### src/rtl/ped_xing_pkg.sv
// ============================================================================
// Module : ped_xing_pkg
// Brief  : Shared types and sizing helper for the pedestrian crossing block.
// Rev    : 1.0  initial release
// ============================================================================
`default_nettype none

package ped_xing_pkg;

  typedef enum logic [1:0] {
    RED    = 2'd0,
    GREEN  = 2'd1,
    YELLOW = 2'd2
  } sig_e;

  typedef enum logic [2:0] {
    IDLE    = 3'd0,
    REQUEST = 3'd1,
    WALK    = 3'd2,
    CLEAR   = 3'd3,
    LOCKOUT = 3'd4
  } ped_state_e;

  // Width of a down-timer that must hold (max of the three durations) - 1.
  function automatic int TIMER_W(input int a, input int b, input int c);
    int m;
    m = a;
    if (b > m) m = b;
    if (c > m) m = c;
    return (m < 3) ? 1 : $clog2(m);
  endfunction

endpackage

`default_nettype wire

### src/rtl/pedestrian_crossing_ctrl_button_debouncer.sv
// ============================================================================
// Module : button_debouncer
// Brief  : 2-FF synchroniser, stability-count debouncer, rising-edge pulse.
// Rev    : 1.0  initial release
// ============================================================================
`default_nettype none

module button_debouncer #(
  parameter int DEBOUNCE_CYCLES = 4
) (
  input  logic clk,
  input  logic rst_i,
  input  logic button_i,
  output logic press_o
);

  localparam int CNT_W = (DEBOUNCE_CYCLES < 3) ? 1 : $clog2(DEBOUNCE_CYCLES);
  localparam logic [CNT_W-1:0] CNT_MAX = CNT_W'(DEBOUNCE_CYCLES - 1);

  logic             sync1_q, sync2_q;
  logic             level_q, level_d;
  logic             press_q, press_d;
  logic [CNT_W-1:0] cnt_q, cnt_d;

  // The level flips on the DEBOUNCE_CYCLES-th consecutive differing sample.
  always_comb begin
    level_d = level_q;
    cnt_d   = '0;
    if (sync2_q != level_q) begin
      if (cnt_q == CNT_MAX) begin
        level_d = sync2_q;
      end else begin
        cnt_d = cnt_q + 1'b1;
      end
    end
    press_d = level_d & ~level_q;
  end

  always_ff @(posedge clk) begin
    if (rst_i) begin
      sync1_q <= 1'b0;
      sync2_q <= 1'b0;
      level_q <= 1'b0;
      cnt_q   <= '0;
      press_q <= 1'b0;
    end else begin
      sync1_q <= button_i;
      sync2_q <= sync1_q;
      level_q <= level_d;
      cnt_q   <= cnt_d;
      press_q <= press_d;
    end
  end

  assign press_o = press_q;

endmodule

`default_nettype wire

### src/rtl/pedestrian_crossing_ctrl.sv
// ============================================================================
// Module : pedestrian_crossing_ctrl
// Brief  : Walk-request FSM with lamps and countdown; PED_AUDIO_EN adds audio_o.
// Rev    : 1.0  initial release
// ============================================================================
`default_nettype none

module pedestrian_crossing_ctrl
  import ped_xing_pkg::*;
#(
  parameter int DEBOUNCE_CYCLES = 4,
  parameter int WALK_CYCLES     = 8,
  parameter int CLEAR_CYCLES    = 3,
  parameter int LOCKOUT_CYCLES  = 16,
  parameter int FLASH_DIV       = 2
) (
  input  logic       clk,
  input  logic       rst_i,
  input  logic       button_i,
  input  logic [1:0] signal_i,
  output logic       walk_o,
  output logic       walk_lamp_o,
  output logic       dont_walk_lamp_o,
  output logic       wait_lamp_o,
  output logic [7:0] countdown_o
`ifdef PED_AUDIO_EN
  ,
  output logic       audio_o
`endif
);

  localparam int TW = TIMER_W(WALK_CYCLES, CLEAR_CYCLES, LOCKOUT_CYCLES);
  localparam logic [TW-1:0] WALK_LOAD    = TW'(WALK_CYCLES - 1);
  localparam logic [TW-1:0] CLEAR_LOAD   = TW'(CLEAR_CYCLES - 1);
  localparam logic [TW-1:0] LOCKOUT_LOAD = TW'(LOCKOUT_CYCLES - 1);
  localparam int FW = (FLASH_DIV < 3) ? 1 : $clog2(FLASH_DIV);
  localparam logic [FW-1:0] FLASH_MAX = FW'(FLASH_DIV - 1);

  logic press;

  button_debouncer #(
    .DEBOUNCE_CYCLES(DEBOUNCE_CYCLES)
  ) u_debouncer (
    .clk     (clk),
    .rst_i   (rst_i),
    .button_i(button_i),
    .press_o (press)
  );

  ped_state_e    state_q, state_d;
  logic [TW-1:0] timer_q, timer_d;
  logic          pending_q, pending_d;
  logic [FW-1:0] flash_cnt_q, flash_cnt_d;
  logic          flash_on_q, flash_on_d;
  logic          walk_q, walk_d;
  logic          walk_lamp_q, walk_lamp_d;
  logic          dont_walk_q, dont_walk_d;
  logic          wait_q, wait_d;
  logic [7:0]    countdown_q, countdown_d;
  logic [31:0]   cd_wide;
  logic          is_red;

  assign is_red = (signal_i == RED);

  always_comb begin
    state_d   = state_q;
    timer_d   = timer_q;
    pending_d = pending_q;
    case (state_q)
      IDLE: begin
        if (press) state_d = REQUEST;
      end
      REQUEST: begin
        if (is_red) begin
          state_d = WALK;
          timer_d = WALK_LOAD;
        end
      end
      WALK: begin
        if (press) pending_d = 1'b1;
        if (!is_red || timer_q == '0) begin
          state_d = CLEAR;
          timer_d = CLEAR_LOAD;
        end else begin
          timer_d = timer_q - 1'b1;
        end
      end
      CLEAR: begin
        if (press) pending_d = 1'b1;
        if (timer_q == '0) begin
          state_d = LOCKOUT;
          timer_d = LOCKOUT_LOAD;
        end else begin
          timer_d = timer_q - 1'b1;
        end
      end
      LOCKOUT: begin
        if (press) pending_d = 1'b1;
        if (timer_q == '0) begin
          // A press landing on the expiry cycle still counts as a request.
          state_d = (pending_q || press) ? REQUEST : IDLE;
        end else begin
          timer_d = timer_q - 1'b1;
        end
      end
      default: begin
        state_d = IDLE;
        timer_d = '0;
      end
    endcase
    if (state_d == REQUEST) pending_d = 1'b0;

    flash_cnt_d = '0;
    flash_on_d  = 1'b1;
    if (state_d == CLEAR && state_q == CLEAR) begin
      if (flash_cnt_q == FLASH_MAX) begin
        flash_on_d = ~flash_on_q;
      end else begin
        flash_cnt_d = flash_cnt_q + 1'b1;
        flash_on_d  = flash_on_q;
      end
    end

    walk_d      = (state_d == REQUEST) || (state_d == WALK);
    walk_lamp_d = (state_d == WALK);
    wait_d      = pending_d || (state_d == REQUEST);
    if (state_d == WALK) begin
      dont_walk_d = 1'b0;
    end else if (state_d == CLEAR) begin
      dont_walk_d = flash_on_d;
    end else begin
      dont_walk_d = 1'b1;
    end

    if (state_d == WALK) begin
      cd_wide = 32'(timer_d) + 32'(CLEAR_CYCLES);
    end else if (state_d == CLEAR) begin
      cd_wide = 32'(timer_d) + 32'd1;
    end else begin
      cd_wide = 32'd0;
    end
    countdown_d = (cd_wide > 32'd255) ? 8'hFF : cd_wide[7:0];
  end

  always_ff @(posedge clk) begin
    if (rst_i) begin
      state_q     <= IDLE;
      timer_q     <= '0;
      pending_q   <= 1'b0;
      flash_cnt_q <= '0;
      flash_on_q  <= 1'b1;
      walk_q      <= 1'b0;
      walk_lamp_q <= 1'b0;
      dont_walk_q <= 1'b1;
      wait_q      <= 1'b0;
      countdown_q <= 8'd0;
    end else begin
      state_q     <= state_d;
      timer_q     <= timer_d;
      pending_q   <= pending_d;
      flash_cnt_q <= flash_cnt_d;
      flash_on_q  <= flash_on_d;
      walk_q      <= walk_d;
      walk_lamp_q <= walk_lamp_d;
      dont_walk_q <= dont_walk_d;
      wait_q      <= wait_d;
      countdown_q <= countdown_d;
    end
  end

  assign walk_o           = walk_q;
  assign walk_lamp_o      = walk_lamp_q;
  assign dont_walk_lamp_o = dont_walk_q;
  assign wait_lamp_o      = wait_q;
  assign countdown_o      = countdown_q;

`ifdef PED_AUDIO_EN
  logic       audio_q, audio_d;
  logic [1:0] audio_cnt_q, audio_cnt_d;

  always_comb begin
    audio_d     = 1'b0;
    audio_cnt_d = 2'd0;
    if (state_d == WALK) begin
      audio_d = ~audio_q;
    end else if (state_d == CLEAR) begin
      audio_cnt_d = audio_cnt_q + 2'd1;
      audio_d     = (audio_cnt_q == 2'd3) ? ~audio_q : audio_q;
    end
  end

  always_ff @(posedge clk) begin
    if (rst_i) begin
      audio_q     <= 1'b0;
      audio_cnt_q <= 2'd0;
    end else begin
      audio_q     <= audio_d;
      audio_cnt_q <= audio_cnt_d;
    end
  end

  assign audio_o = audio_q;
`endif

endmodule

`default_nettype wire

### config.mk
export PLATFORM = ihp-sg13g2
export DESIGN_NAME = pedestrian_crossing_ctrl
export DESIGN_NICKNAME = d
export VERILOG_FILES = /design/src/rtl/ped_xing_pkg.sv /design/src/rtl/pedestrian_crossing_ctrl_button_debouncer.sv /design/src/rtl/pedestrian_crossing_ctrl.sv
export SDC_FILE = /design/constraint.sdc
export NUM_CORES = 1
export LEC_CHECK = 0
export BUFFER_PORTS_ARGS = -buffer_cell sg13g2_buf_2
export CAP_MARGIN = 20
export CORE_UTILIZATION = 37
export DETAILED_ROUTE_END_ITERATION = 8
export HOLD_SLACK_MARGIN = 0.08
export PLACE_DENSITY = 0.59
export REMOVE_ABC_BUFFERS = 1
export SETUP_SLACK_MARGIN = 0.4
export SLEW_MARGIN = 10
export SYNTH_ARGS = -nofsm -noshare
export SYNTH_HDL_FRONTEND = slang
export SYNTH_SLANG_ARGS = --single-unit
### constraint.sdc
create_clock -name clk -period 2.3 [get_ports clk]
set_input_delay 0.46 -clock clk [delete_from_list [all_inputs] [get_ports clk]]
set_output_delay 0.46 -clock clk [all_outputs]
set_load 0.03 [all_outputs]
### Word level (Yosys, flattened, before mapping)

Cells that the tools add are included.

* input port bits: 5
* output and inout port bits: 12
* register bits after elaboration: 28
* logic and storage cells: 71

* reductions and logical operators: 12
* mux-type cells: 24
* $lt $le $gt $ge: 1
* bitwise gates (word level): 5
* equality and inequality tests: 9
* add/sub/neg operators: 5

Operators with widths (number)
* > comparator 32 x 8 -> 1 bit (second input constant): 1
* one-hot mux 4 bit (5 select lines): 1
* 2-to-1 mux 4 bit: 4
* 2-to-1 mux 3 bit: 5
* one-hot mux 3 bit (5 select lines): 1
* == test 3 x 2 -> 1 bit (second input constant): 4
* 2-to-1 mux 1 bit: 10
* 2-to-1 mux 5 bit: 2
* OR reduction 3 bit: 3
* 2-to-1 mux 8 bit: 1
* == test 3 x 1 -> 1 bit (second input constant): 2
* adder 4 x 1 -> 5 bit (second input constant): 1
* adder 4 x 2 -> 5 bit (second input constant): 1
* logical NOT 4 bit: 1
* logical OR 1 bit: 4
* NOT 1 bit: 4
* subtractor 4 x 1 -> 4 bit (second input constant): 1
* == test 3 bit (second input constant): 1
* logical NOT 3 bit: 1
* adder 2 x 1 -> 2 bit (second input constant): 1
* == test 2 bit (second input constant): 1
* logical NOT 2 bit: 1
* adder 1 bit (second input constant): 1
* bitwise AND 1 bit: 1
* 3 further kinds: 3

### Logic depth before layout (Yosys ltp)

Gate-level depths: netlist of the first run.

* word-level depth: 10
* depth in mapped cells: 9
* gate-level depth less buffers: 7

### Cells and area by module

Synthesis of the first run repeated with hierarchy kept, for this count alone.

* cells, all modules: 146
* area total of the unflattened synthesis: 2394.9 µm²

Modules (own cells, without submodules)
* pedestrian_crossing_ctrl: cells an instance 127, instances 1, seq. area each 930.8 µm², area each 1979.4 µm²
* button_debouncer: cells an instance 19, instances 1, seq. area each 293.9 µm², area each 415.5 µm²

### Worst setup path after synthesis of the first run

OpenSTA, ideal clock, no wires.

* path kind: input to register
* start point: in signal_i[0]
* end point: reg countdown_q[3], in the netlist countdown_o[3]
* library setup time: 0.139 ns
* setup slack: 0.875 ns
* required time: 2.161 ns
* path buffers: 1
* stages on the path: 8
* arrival: 1.286 ns
* path through: nor2_2 > or3_1 > a22oi_1 > a21o_1 > buf_2 > a21o_2 > a21o_2 > a221oi_1

* longest elaborated chain between the ends: 10
* elaborated cells between the ends (all ways): 17
* classes of those cells: add/sub: 2; order compare: 1; eq/ne: 2; mux: 9; reduce/logical: 3

RTL lines
* start: declaration: RTL line pedestrian_crossing_ctrl.sv:20 `input logic [1:0] signal_i,`
* logical NOT 2 bit (*): RTL line pedestrian_crossing_ctrl.sv:63 `assign is_red = (signal_i == RED);`
* logical NOT 1 bit: RTL line pedestrian_crossing_ctrl.sv:81 `if (!is_red || timer_q == '0) begin`
* logical OR 1 bit: RTL line pedestrian_crossing_ctrl.sv:81
* 2-to-1 mux 4 bit or 2-to-1 mux 3 bit (tied branches): RTL line pedestrian_crossing_ctrl.sv:81
* one-hot mux 4 bit (5 select lines) or one-hot mux 3 bit (5 select lines) (tied branches): RTL line pedestrian_crossing_ctrl.sv:69 `case (state_q)`
* adder 4 x 1 -> 5 bit or == test 3 x 2 -> 1 bit (tied branches): RTL line pedestrian_crossing_ctrl.sv:138, pedestrian_crossing_ctrl.sv:137
* 2-to-1 mux 5 bit: RTL line pedestrian_crossing_ctrl.sv:137 `end else if (state_d == CLEAR) begin`
* 2-to-1 mux 5 bit (*): RTL line pedestrian_crossing_ctrl.sv:135 `if (state_d == WALK) begin`
* > comparator 32 x 8 -> 1 bit: RTL line pedestrian_crossing_ctrl.sv:142 `countdown_d = (cd_wide > 32'd255) ? 8'hFF : cd_wide[7:0];`
* 2-to-1 mux 8 bit (*): RTL line pedestrian_crossing_ctrl.sv:142
* end signal: assignment: RTL line pedestrian_crossing_ctrl.sv:167 `countdown_q <= countdown_d;`
* end: declaration: RTL line pedestrian_crossing_ctrl.sv:59 `logic [7:0] countdown_q, countdown_d;`

Mark *: on every way between the ends. The rest lies on a longest branch, timed or not.
A chain may end at the register's enable or synchronous reset.

### Worst setup path after layout of the first run

* start point: in signal_i[0]
* end point: reg countdown_q[4], in the netlist countdown_o[4]

Same word-level chain as after synthesis.

==> reports/results.txt, run 1 <==
Peak Freq: 624.4 MHz
Worst-Skew Late Latency: 0.19 ns
Setup CP Type: input pin to register
H-tree levels: 2
Delay of the slowest critical-path stage: 0.30 ns
Antenna violations before repair: 0
Yosys Warn Count: 1
Clock Power Share: 22.6%
Unique masters post-synth: 34
Per-cell routed wire length: 18.86 µm
Seq pwr share: 75.3%
Commonest cells after routing, fill and taps aside: dfrbpq_1, tiehi, nor2_1
CP endpoint kind: register
Power Internal: 670.7 µW
Fill cell count: 376
Max-fanout violation count: 0
Max-cap violations: 0
Final WL: 3.490 mm
Root Buffer: buf_4
Inserted Clock Buffers: 5
CTS clk-pin slew, worst paths: 0.05 ns
Hold WS: 0.2647 ns
Leakage power: 218.9 nW
Yosys reg bits: 25
Metal2 global-route usage: 9.209%
Final setup viols: 0
# port buffers: 13
Largest net degree at the start of global routing: 9
Share of cells above drive strength 1: 12.97%
First-pass GRT wire length: 5.896 mm
Fin. max-slew vios: 0
First-pass DRT Iterations: 4
Clk sinks: 25
Pwr/cell area: 288.0 nW/µm²
CTS tree: built
DR vias/cell: 5.422
Slew headroom: 83.69%
Die width: 115.4 µm
Sw Share: 13.47%
CP delay by family, top: simple AND/OR/NAND/NOR gates
Hold Violations, Final: 0
Netlist Area Pre-Place: 2393 µm²
Mean Syn Cell Area: 16.85 µm²
Yosys top cell by area: dfrbpq_1
Dominant cells by area after synthesis: dfrbpq_1, nor2_1, a21oi_1
Initial core utilization: 39.49%
# rows: 20
GRT Overall Usage: 3.868%
Post-synthesis instance total: 142
Final ANT Viol Nets: 0
ANT cells: 0
TAP cells: 0
Clock tree buffer depth: 2
DIE AREA: 13320 µm²
Synth top area share: 51.18%
Seq/Total Area, Yosys: 51.18%
Register-to-register setup slack: 0.72 ns
Residual DRC: 0
Via count: 1003
Power share of the combinational group: 2.1%
Worst-path fanout max: 6
Area grow syn2layout: 12.51%
Worst setup SP type: input pin
DP HPWL: 2.772 mm
Crit path max-delay cell type: a221oi_1
Die Y: 115.4 µm
Crit path arrival time: 1.65 ns
Worst path most repeated cell: nand2_1
Worst slew pin tran: 0.4088 ns
Critical path, cell by cell: buf_2, nor2_2, nand2_1, a221oi_1, nand2_1, nor2_1, inv_1, nor4_1
Sw power: 104.4 µW
Fin nets: 189
Placer Congestion: 0.4758
Grt ovf: 0
Post-CTS resize count: 0
Core Area: 6060 µm²
Status: complete, no violations
Final Cycle Share: 69.64%
CP required: 2.35 ns
Peak VDD IR: 2.914 mV
Metal3 usage: 6.576%
Hold Crit Class: register to register
Starting DRT DRC Count: 94
Final Critical Period: 1.602 ns
Metal4 Track Usage GR: 0%
Postcts setup bufs: 0
WP buf/inv: 2
Clk_skew: 0.003727 ns
Most Crowded Layer GR: Metal2
Vias in the first global route: 1047
RSZ-0062 raised after global routing: false
Top-Level Pins: 17
Post-Route Setup TNS: 0 ns
Cts hold-fix bufs: 0
## registers in the layout (all words and copies together) (netlist names), 2 cells and up
register,flops
u_debouncer.cnt_q,2
state_q,3
countdown_o,5
timer_q,4
## path summary, 6_finish.rpt
path,from,end,cells past startpoint
max,signal_i[0],countdown_o[4],8
min,u_debouncer.sync1_q,u_debouncer.sync2_q,1
max reg2reg,timer_q[1],countdown_o[2],7
min reg2reg,u_debouncer.sync1_q,u_debouncer.sync2_q,1
## synth_stat cells
cell      count
a21o_1        3
a21o_2        2
a21oi_1      11
a221oi_1      3
a22oi_1       1
and2_1        5
and3_1        1
buf_1         4
buf_2         1
buf_8         4
dfrbpq_1     25
inv_1         9
mux2_1        2
nand2_1       6
nand2b_1      1
nand3_1       6
nand3b_1      1
nand4_1       2
nor2_1       18
nor2_2        1
nor2b_1       6
nor3_1        5
nor3_2        1
nor4_1        2
o21ai_1       7
or2_1         2
or2_2         1
or3_1         1
or3_2         1
or4_1         1
tiehi         1
tielo         1
xnor2_1       6
xor2_1        1
## cell families after synthesis
group           after synthesis  share of synthesized area [%]
buf+inv                      18                          7.582
mux                           2                          1.516
flops                        25                          51.18
xor+xnor                      7                          4.246
simple gates                 61                          22.97
other cells                   2                         0.6065
compound gates               27                          11.90
## layer usage
layer	wire length (µm)	vias to the layer above
Metal1	-	555
Metal3	1559	17
Metal5	0	-
Metal4	70	0
Metal2	1860	431
## power groups by stage
stage	Combinational (mW)	Sequential [mW]	Clock, mW
after global routing	0.0187	0.583	0.197
after floorplan	0.00970	0.591	0
final	0.0162	0.584	0.175
after CTS	0.0157	0.583	0.183
after detailed placement	0.0156	0.592	0
after global placement	0.0154	0.592	0
## final cells by class
cell class | count | area (µm²) | area share, %
Multi-Input combinational cell | 97 | 972.5 | 36.12
Sequential cell | 25 | 1225 | 45.49
Tie cell | 28 | 203.2 | 7.547
Inverter | 9 | 48.99 | 1.819
Clock inverter | 3 | 16.33 | 0.6065
Clock buffer | 5 | 72.58 | 2.695
Timing Repair Buffer | 18 | 154.2 | 5.728
## stage by stage
stage	util, %	std cells	worst slack, ns	power, mW	area (µm²)
detailed placement	42.96	177	0.5178	0.6073	2604
global route	44.43	185	0.5052	0.7990	2693
global placement	42.96	177	0.4969	0.6069	2604
floorplan	-	159	0.8797	0.6012	2449
finish	44.43	185	0.6984	0.7754	2693
CTS	44.43	185	0.7198	0.7823	2693
Power figures use the tool's default switching activity.
==> run 2: changes to the inputs <==
PLACE_DENSITY = 0.61   (was 0.59)
clock period = 1.36 ns   (was 2.3 ns; I/O delays follow)
==> run 2 against run 1 <==
  * Combinational power increased by 81%
  * The run now ends with negative setup slack unresolved
  * First-iteration DRC count decreased by 38%
  * Critical path depth unchanged
  * Critical path type is now register to register
  * Worst hold slack got worse by 0.036 ns
  * Final cell count increased by 25%
  * Clock-buffer cell count unchanged
  * Final area increased by 20%
  * Non-clock buffer count increased by 46
  * Largest cell class unchanged
==> reports/results.txt, run 2 (synthesis results as in run 1) <==
Crit path arrival time: 1.42 ns (-0.23 ns)
Worst path most repeated cell: buf_1
Crit path max-delay cell type: dfrbpq_2
Per-cell routed wire length: 19.45 µm (+3.1%)
Post-Place Setup Slack: -0.01658 ns (-0.5344 ns)
Critical Path Source: state_q[1]
Fin nets: 235 (+24%)
Inserted Clock Buffers: 5 (unchanged)
Status: complete, but fails checks
Metal3 usage: 7.178% (+0.60 points)
Non-filler instance count after layout: 231 (+25%)
Fill cell count: 354 (-5.9%)
ANT cells: 0 (unchanged)
Worst slew pin tran: 0.1831 ns (-0.2258 ns)
Clock tree buffer depth: 2 (unchanged)
First-pass DRT Iterations: 4 (unchanged)
Worst-Skew Late Latency: 0.19 ns (about the same)
Final Util: 53.41% (+9.0 points)
Die Y: 115.4 µm (unchanged)
Metal3 Routed Length: 1.776 mm (+14%)
# rows: 20 (unchanged)
Residual DRC: 0 (unchanged)
Most Crowded Layer GR: Metal2
Area grow syn2layout: 35.25%
Core Area: 6060 µm² (unchanged)
Antenna violations before repair: 0 (unchanged)
Share of cells above drive strength 1: 28.14% (+15 points)
RSZ-0062 raised after global routing: true
Hold Crit Class: input pin to register
Slew headroom: 92.70% (+9.0 points)
Clk sinks: 25 (unchanged)
Starting DRT DRC Count: 58 (-38%)
WP buf/inv: 2 (unchanged)
H-tree levels: 2 (unchanged)
Clk_skew: 0.004578 ns (+0.0008505 ns)
Area after DPL: 2769 µm² (+6.3%)
GRT Overall Usage: 4.748% (+0.88 points)
Via count: 1213 (+21%)
Metal4 Track Usage GR: 0.3151% (+0.32 points)
Root Buffer: buf_4
HP Start: button_i
First-pass GRT wire length: 7.207 mm (+22%)
Vias in the first global route: 1260 (+20%)
Final WL: 4.493 mm (+29%)
Initial core utilization: 39.49% (unchanged)
CP endpoint kind: register
CP required: 1.41 ns (-0.94 ns)
Commonest non-fill, non-tap cell in the layout: buf_1
Fin. max-slew vios: 0 (unchanged)
Worst-path fanout max: 8 (+2)
Post-Route Setup TNS: -0.01215 ns (-0.01215 ns)
Cts hold-fix bufs: 0 (unchanged)
Commonest cells after routing, fill and taps aside: buf_1, buf_2, tiehi
Pwr/cell area: 406.7 nW/µm² (+41%)
Placer Congestion: 0.4766 (+0.17%)
DP HPWL: 3.033 mm (+9.4%)
DR vias/cell: 5.251 (-3.1%)
Die width: 115.4 µm (unchanged)
Leakage power: 190.8 nW (-13%)
CTS clk-pin slew, worst paths: 0.05 ns (about the same)
CP delay by family, top: compound AO/OA/AOI/OAI gates
CTS tree: built
Largest register FFs: 5 (unchanged)
Failing checks: negative setup slack
Final Critical Period: 1.372 ns
Peak Freq: 729.1 MHz
Peak VDD IR: 5.270 mV (+81%)
Max-cap violations: 0 (unchanged)
Setup WS post-layout: -0.01162 ns (-0.7100 ns)
Setup CP Type: register to register
Final Cycle Share: 100.9%
Delay of the slowest critical-path stage: 0.25 ns (-0.05 ns)
Critical R2R Launch: state_q[1]
Grt ovf: 0 (unchanged)
DIE AREA: 13320 µm² (unchanged)
Metal2 wire length: 2.453 mm (+32%)
Max-fanout violation count: 0 (unchanged)
Top-Level Pins: 17 (unchanged)
Final setup viols: 2 (+2)
Metal2 global-route usage: 12.18% (+3.0 points)
# port buffers: 13 (unchanged)
Final ANT Viol Nets: 0 (unchanged)
Hold Violations, Final: 0 (unchanged)
# placed instances: 197 (+11%)
Largest net degree at the start of global routing: 9 (unchanged)
Metal4 wire length: 262 µm (+270%)
Design area: 3237 µm² (+20%)
Worst setup SP type: register
TAP cells: 0 (unchanged)
Hold WS: 0.2290 ns (-0.03580 ns)
Pwr Total: 1.317 mW (+70%)
Critical path, cell by cell: buf_1, o21ai_1, nor3_1, nor3_2, buf_1, or2_2, a21o_2, a221oi_1
## run 2: area by class of cell
cell class	count	area (µm²)	area share, %
clock buffers	5	72.58	2.242
clock inverters	3	16.33	0.5045
inverters	9	50.80	1.570
multi-input cells	97	1041	32.17
flip-flops and latches	25	1236	38.17
tie cells	28	203.2	6.278
repair buffers	64	616.9	19.06
## run 2: final timing paths
| kind | endpoint | slack [ns] | cells after the start |
|---|---|---|---|
| hold reg to reg | u_debouncer.sync2_q | 0.27 | 1 |
| hold / removal | u_debouncer.sync1_q | 0.23 | 2 |
| setup reg to reg | countdown_o[3] | -0.01 | 8 |
| setup / recovery | countdown_o[3] | -0.01 | 8 |
## run 2: power by group
part	switching, mW	total (mW)	internal, mW
Sequential	0.00135	0.988	0.987
Combinational	0.0224	0.0293	0.00687
Clock	0.157	0.299	0.142
Total	0.180	1.32	1.14
## run 2: what timing repair did
item | CTS | global route
setup buffers | 20 | 6
pin swaps | 11 | 18
resized for setup | 34 | 10
endpoints found under the setup margin | 18 | 19
## run 2: metal layers
| layer | part of all wire (%) | vias to the layer above |
|---|---|---|
| Metal4 | 5.8 | 0 |
| Metal5 | 0 | - |
| Metal1 | - | 646 |
| Metal3 | 40 | 42 |
| Metal2 | 55 | 525 |
